**src/rtl/cpu_types_pkg.sv**
```systemverilog
// Shared CPU types: word type, instruction-cache address split, frame layout and FSM states.
package cpu_types_pkg;

    localparam int unsigned WORD_W = 32;
    localparam int unsigned ITAG_W = 26;
    localparam int unsigned IIDX_W = 4;
    localparam int unsigned IBYT_W = 2;
    localparam int unsigned ISETS  = 1 << IIDX_W;

    typedef logic [WORD_W-1:0] word_t;

    // Byte address as seen by the instruction cache.
    typedef struct packed {
        logic [ITAG_W-1:0] tag;
        logic [IIDX_W-1:0] idx;
        logic [IBYT_W-1:0] bytoff;
    } icachef_t;

    // Tag and data part of a frame; valid bits are kept separately so they alone are reset.
    typedef struct packed {
        logic [ITAG_W-1:0] tag;
        word_t             data;
    } icache_frame_t;

    typedef enum logic {
        IDLE = 1'b0,
        MISS = 1'b1
    } icache_state_t;

endpackage

```
**src/rtl/caches_if.sv**
```systemverilog
// Cache interface: datapath side (icache modport) and memory-controller side (cif modport).
interface caches_if;
    import cpu_types_pkg::*;

    logic  imemREN;
    word_t imemaddr;
    logic  ihit;
    word_t imemload;

    logic  iREN;
    word_t iaddr;
    logic  iwait;
    word_t iload;

    modport icache (
        input  imemREN, imemaddr,
        output ihit, imemload
    );

    modport cif (
        output iREN, iaddr,
        input  iwait, iload
    );

endinterface

```
**src/rtl/icache.sv**
```systemverilog
// Direct-mapped 16-frame instruction cache, one word per block; fills are always served
// from the frame array on the cycle after the fill edge.
module icache
    import cpu_types_pkg::*;
(
    input  logic      CLK,
    input  logic      nRST,
    caches_if.icache  dcif,
    caches_if.cif     cif
);

    icache_state_t          state, next_state;
    logic [ISETS-1:0]       valid_q;
    icache_frame_t          frames [ISETS];

    icachef_t               faddr;
    logic                   hit;
    logic                   fill;
    logic                   ren_c;
    word_t                  raddr_c;
    logic                   unused_bytoff;

    assign faddr         = icachef_t'(dcif.imemaddr);
    assign unused_bytoff = ^faddr.bytoff;

    // Zero-latency lookup, independent of FSM state.
    assign hit           = dcif.imemREN & valid_q[faddr.idx] & (frames[faddr.idx].tag == faddr.tag);
    assign dcif.ihit     = hit;
    assign dcif.imemload = hit ? frames[faddr.idx].data : '0;

    assign cif.iREN      = ren_c;
    assign cif.iaddr     = raddr_c;

    always_ff @(posedge CLK or negedge nRST) begin
        if (!nRST) begin
            state <= IDLE;
        end else begin
            state <= next_state;
        end
    end

    always_comb begin
        next_state = state;
        ren_c      = 1'b0;
        raddr_c    = '0;
        fill       = 1'b0;
        unique case (state)
            IDLE: begin
                if (dcif.imemREN && !hit) begin
                    next_state = MISS;
                end
            end
            MISS: begin
                // The request stays up even if the datapath drops imemREN; address tracks imemaddr.
                ren_c   = 1'b1;
                raddr_c = dcif.imemaddr;
                if (!cif.iwait) begin
                    fill       = 1'b1;
                    next_state = IDLE;
                end
            end
            default: next_state = IDLE;
        endcase
    end

    always_ff @(posedge CLK or negedge nRST) begin
        if (!nRST) begin
            valid_q <= '0;
        end else if (fill) begin
            valid_q[faddr.idx] <= 1'b1;
        end
    end

    always_ff @(posedge CLK) begin
        if (fill) begin
            frames[faddr.idx] <= '{tag: faddr.tag, data: cif.iload};
        end
    end

endmodule

```
**src/flat_wrapper.sv**
```systemverilog
// flat-port wrapper written by rule: the top's interface ports become plain ports
module icache_flat import cpu_types_pkg::*;
  (CLK, nRST, dcif_imemREN, dcif_imemaddr, dcif_ihit, dcif_imemload, cif_iREN, cif_iaddr, cif_iwait, cif_iload);
  caches_if dcif_i ();
  caches_if cif_i ();
  input  logic CLK;
  input  logic nRST;
  input wire logic [$bits(dcif_i.imemREN)-1:0] dcif_imemREN;
  input wire logic [$bits(dcif_i.imemaddr)-1:0] dcif_imemaddr;
  output wire logic [$bits(dcif_i.ihit)-1:0] dcif_ihit;
  output wire logic [$bits(dcif_i.imemload)-1:0] dcif_imemload;
  output wire logic [$bits(cif_i.iREN)-1:0] cif_iREN;
  output wire logic [$bits(cif_i.iaddr)-1:0] cif_iaddr;
  input wire logic [$bits(cif_i.iwait)-1:0] cif_iwait;
  input wire logic [$bits(cif_i.iload)-1:0] cif_iload;
  assign dcif_i.imemREN = dcif_imemREN;
  assign dcif_i.imemaddr = dcif_imemaddr;
  assign dcif_ihit = dcif_i.ihit;
  assign dcif_imemload = dcif_i.imemload;
  assign cif_iREN = cif_i.iREN;
  assign cif_iaddr = cif_i.iaddr;
  assign cif_i.iwait = cif_iwait;
  assign cif_i.iload = cif_iload;
  icache u_core (.CLK(CLK), .nRST(nRST), .dcif(dcif_i), .cif(cif_i));
endmodule
```
**config.mk**
```make
export PLATFORM = asap7
export DESIGN_NAME = icache_flat
export DESIGN_NICKNAME = d
export VERILOG_FILES = /design/src/rtl/cpu_types_pkg.sv /design/src/rtl/caches_if.sv /design/src/rtl/icache.sv /design/src/flat_wrapper.sv
export SDC_FILE = /design/constraint.sdc
export NUM_CORES = 1
export LEC_CHECK = 0
export BUFFER_PORTS_ARGS = -buffer_cell BUFx3_ASAP7_75t_R
export CAP_MARGIN = 10
export CELL_PAD_IN_SITES_DETAIL_PLACEMENT = 1
export CELL_PAD_IN_SITES_GLOBAL_PLACEMENT = 2
export CORE_AREA = 1.2 1.2 42.7 42.9
export CORNER = BC
export DETAILED_ROUTE_END_ITERATION = 12
export DIE_AREA = 0 0 43.9 44.1
export HOLD_SLACK_MARGIN = 12.0
export PLACE_DENSITY = 0.83
export SYNTH_ARGS = -nofsm -noshare
export SYNTH_HDL_FRONTEND = slang
export SYNTH_SLANG_ARGS = --single-unit
```
**constraint.sdc**
```tcl
# times in ps, capacitances in fF
create_clock -name CLK -period 412 [get_ports CLK]
set_input_delay 82.4 -clock CLK [delete_from_list [all_inputs] [get_ports CLK]]
set_output_delay 82.4 -clock CLK [all_outputs]
set_load 5 [all_outputs]
```
==> run summary <==
FP Rows -> 153
Hold path start -> cif_iload[13]
Min cycle time layout -> 486 ps
Top fanout value on the critical path -> 60
Synth top area share -> 41.7%
Worst r2r dst -> u_core.state$_DFF_PN0_
Post-Syn Area -> 649 um^2
Largest stage delay on the critical path -> 45 ps
Vias in the first global route -> 41549
Critical path type -> in -> out
Slew Limit Fails -> 0
Peak Freq -> 2060 MHz
Area grow syn2layout -> 7.04%
Root buf cell -> BUFx8
Via count -> 46526
Max Cap Viol -> 0
First-pass GRT wire length -> 25.3 mm
Status -> complete, but fails checks
CTS max path bufs -> 3
Final HPWL DP -> 11.2 mm
Final period utilization -> 118%
Commonest cells after routing, fill and taps aside -> AO21x1 (1011), DFFHQNx1 (928), NOR2x1 (607)
Number of port buffers -> 133
Routability cong. -> 0.567
WHS Path Cells -> 2
Die Height -> 44.1 um
Worst-Margin Slew -> 185 ps
TritonCTS sink count -> 945
Worst min-delay path class -> in -> reg
Worst Path Required -> 330 ps
DRT antenna net count -> 0
Failing checks -> setup timing
Compound-Gate Fraction of Synth Area -> 24.1%
Commonest non-fill, non-tap cell in the layout -> AO21x1
CP Cell Sequence -> BUFx16f, BUFx12f, BUFx3, BUFx12f, BUFx6f, BUFx6f, OA211x2, OR3x1, AND3x1, OA21x2, BUFx6f
Syn avg cell area -> 0.123 um^2
GRT overflow -> 0
Non-Filler Instances -> 5694
Slowest-stage cell, CP -> BUFx6f
Initial DRT Pass Iterations -> 4
Yosys top cell by area -> DFFHQNx1
XOR/XNOR Fraction of Synth Area -> 0.669%
Crit path capture type -> output pin
RSZ-0062 raised after global routing -> yes
Drt total wl -> 17.5 mm
Reg-to-reg startpoint -> u_core.frames[15][49]$_DFFE_PP_
Arr. time, crit path -> 404 ps
Adder-Cell Fraction of Synth Area -> 0%
Wire per inst -> 3.08 um
Simple-Gate Fraction of Synth Area -> 23.6%
Leakage power -> 449 nW
Distinct cell type count of the synthesized netlist -> 41
Chip width -> 43.9 um
Largest net degree at the start of global routing -> 81
Core area -> 0.00171 mm^2
Clk_skew -> 11.2 ps
CTS buffer count -> 51
# H-tree levels -> 2
Synthesis warning total -> 1
Crit path launch -> dcif_imemaddr[3]
Initial core utilization -> 38.0%
FF+latch count, synth -> 945
Cell count after synthesis -> 5264
Synth area leaders -> DFFHQNx1 (42%), AO21x1 (14%), NOR2x1 (8.2%)
Share of layout cells above drive strength 1 -> 25.0%
IR Drop Worst-Case VDD -> 5.67 mV
Synth async-reset ratio -> 1.80%
Slew headroom -> 42.1%
Initial detailed-routing violation count -> 1162
Sequential share of the synthesized area -> 42.7%
Die Area -> 0.00194 mm^2
Overall power -> 11.6 mW
Placed Cells -> 5561
# setup viols final -> 34
Setup ws final -> -74.0 ps
Clock Latency Late Sink -> 86 ps
# nets final -> 5339
Total GRT Usage -> 10.4%
Fillcell total -> 10235
I/O Pins -> 134
CP most frequent cell -> BUFx6f
Worst reg2reg setup slack -> 109 ps
Worst Reg-to-Reg Cells -> 12
WHS Endpoint -> u_core.frames[7][13]$_DFFE_PP_
ANT cells -> 0
Startpoint types -> input pin
PwrDens -> 16600 mW/mm^2
CTS tree -> done
Largest family of logic cells by synthesized area -> compound AO/OA/AOI/OAI gates
Final hold vios -> 0
Routed vias/inst -> 8.17
# DRC -> 0
Clock-pin slew on the worst setup and hold paths -> 15 ps
Ys flop type -> DFFHQNx1
[critical path: cells and delay by family]
| family | cells | cell delay, ps |
|---|---|---|
| compound gates | 2 | 62 |
| buf+inv | 7 | 142 |
| simple gates | 2 | 33 |
[cells in the mapped netlist (all sizes together), types with 7 or more instances]
cell type,number
OR4,23
OR3,137
INV,466
OA33,7
AO21,1011
AND3,244
OAI21,29
DFFHQN,928
NAND2,470
XNOR2,24
OR2,18
AND4,8
AOI21,8
OA21,72
OA211,425
AO32,10
BUF,491
AND2,226
NOR2,610
DFFASRHQN,17
[worst max path at each step]
stage	end	slack [ps]	depth (start not counted)
after floorplan	dcif_imemload[23]	-3	12
after global placement	dcif_imemload[7]	-66	14
after detailed placement	dcif_imemload[7]	-70	14
after CTS	dcif_imemload[6]	-59	14
after global routing	dcif_imemload[28]	-70	14
final	dcif_imemload[13]	-74	11
[power breakdown]
| part | switching (mW) | internal, mW | total [mW] |
|---|---|---|---|
| clock network | 1.30 | 1.45 | 2.75 |
| logic | 1.26 | 1.74 | 3.00 |
| registers | 0.663 | 5.15 | 5.82 |
| total | 3.22 | 8.35 | 11.6 |
[state kept, by name, indices dropped and copies added, names as in the netlist]
name / cells
u_core.state: 1
u_core.valid_q: 16
u_core.frames: 928
[per-stage QoR]
stage                     hold WS [ps]  cell area [um^2]  setup TNS (ps)  setup slack, ps  utilization [%]
after floorplan                   36.0               651           -56.2            -2.61                -
after global placement            37.8               665           -2096            -65.9             38.8
after detailed placement          37.6               665           -2175            -69.8             38.8
after CTS                         12.3               691           -1891            -59.0             40.4
after global routing              14.2               695           -2245            -70.4             40.6
final                             21.5               695           -2172            -74.0             40.6
[routing by layer]
| layer | GRT usage, % | wire length [um] | up-vias |
|---|---|---|---|
| M7 | 0 | 0 | - |
| M6 | 0 | 2 | 0 |
| M5 | 1.22 | 254 | 4 |
| M4 | 1.69 | 1470 | 219 |
| M3 | 22.0 | 8630 | 2265 |
| M2 | 25.3 | 7160 | 26610 |
| M1 | - | - | 17428 |
[what timing repair did]
| item | in CTS | in global routing |
|---|---|---|
| hold buffers | 20 | 0 |
| endpoints found under the setup margin | 33 | 33 |
| hold endpoints to repair | 90 | 0 |
| resized for setup | 24 | 72 |
| pin swaps | 5 | 1 |
| setup buffers | 3 | 11 |
| gates cloned | 3 | 3 |
[logic make-up (layout without fill, tap and decap cells)]
kind of cell / Yosys count / after routing
AO/OA/AOI/OAI: 1592 / 1592
XOR/XNOR: 27 / 27
buffers and inverters: 957 / 988
flip-flops: 945 / 945
other: 1 / 17
AND/OR/NAND/NOR: 1742 / 1742
[final cells by class]
class	instances	area (um^2)	share of cell area [%]
multi-input cells	3361	316	45.4
flip-flops and latches	945	277	39.9
repair buffers	429	47.5	6.83
clock buffers	83	20.9	3.01
inverters	466	20.5	2.95
well taps	383	11.2	1.61
clock inverters	10	1.62	0.233
tie cells	17	0.744	0.107
No activity file was read; power rests on OpenSTA's default activity.
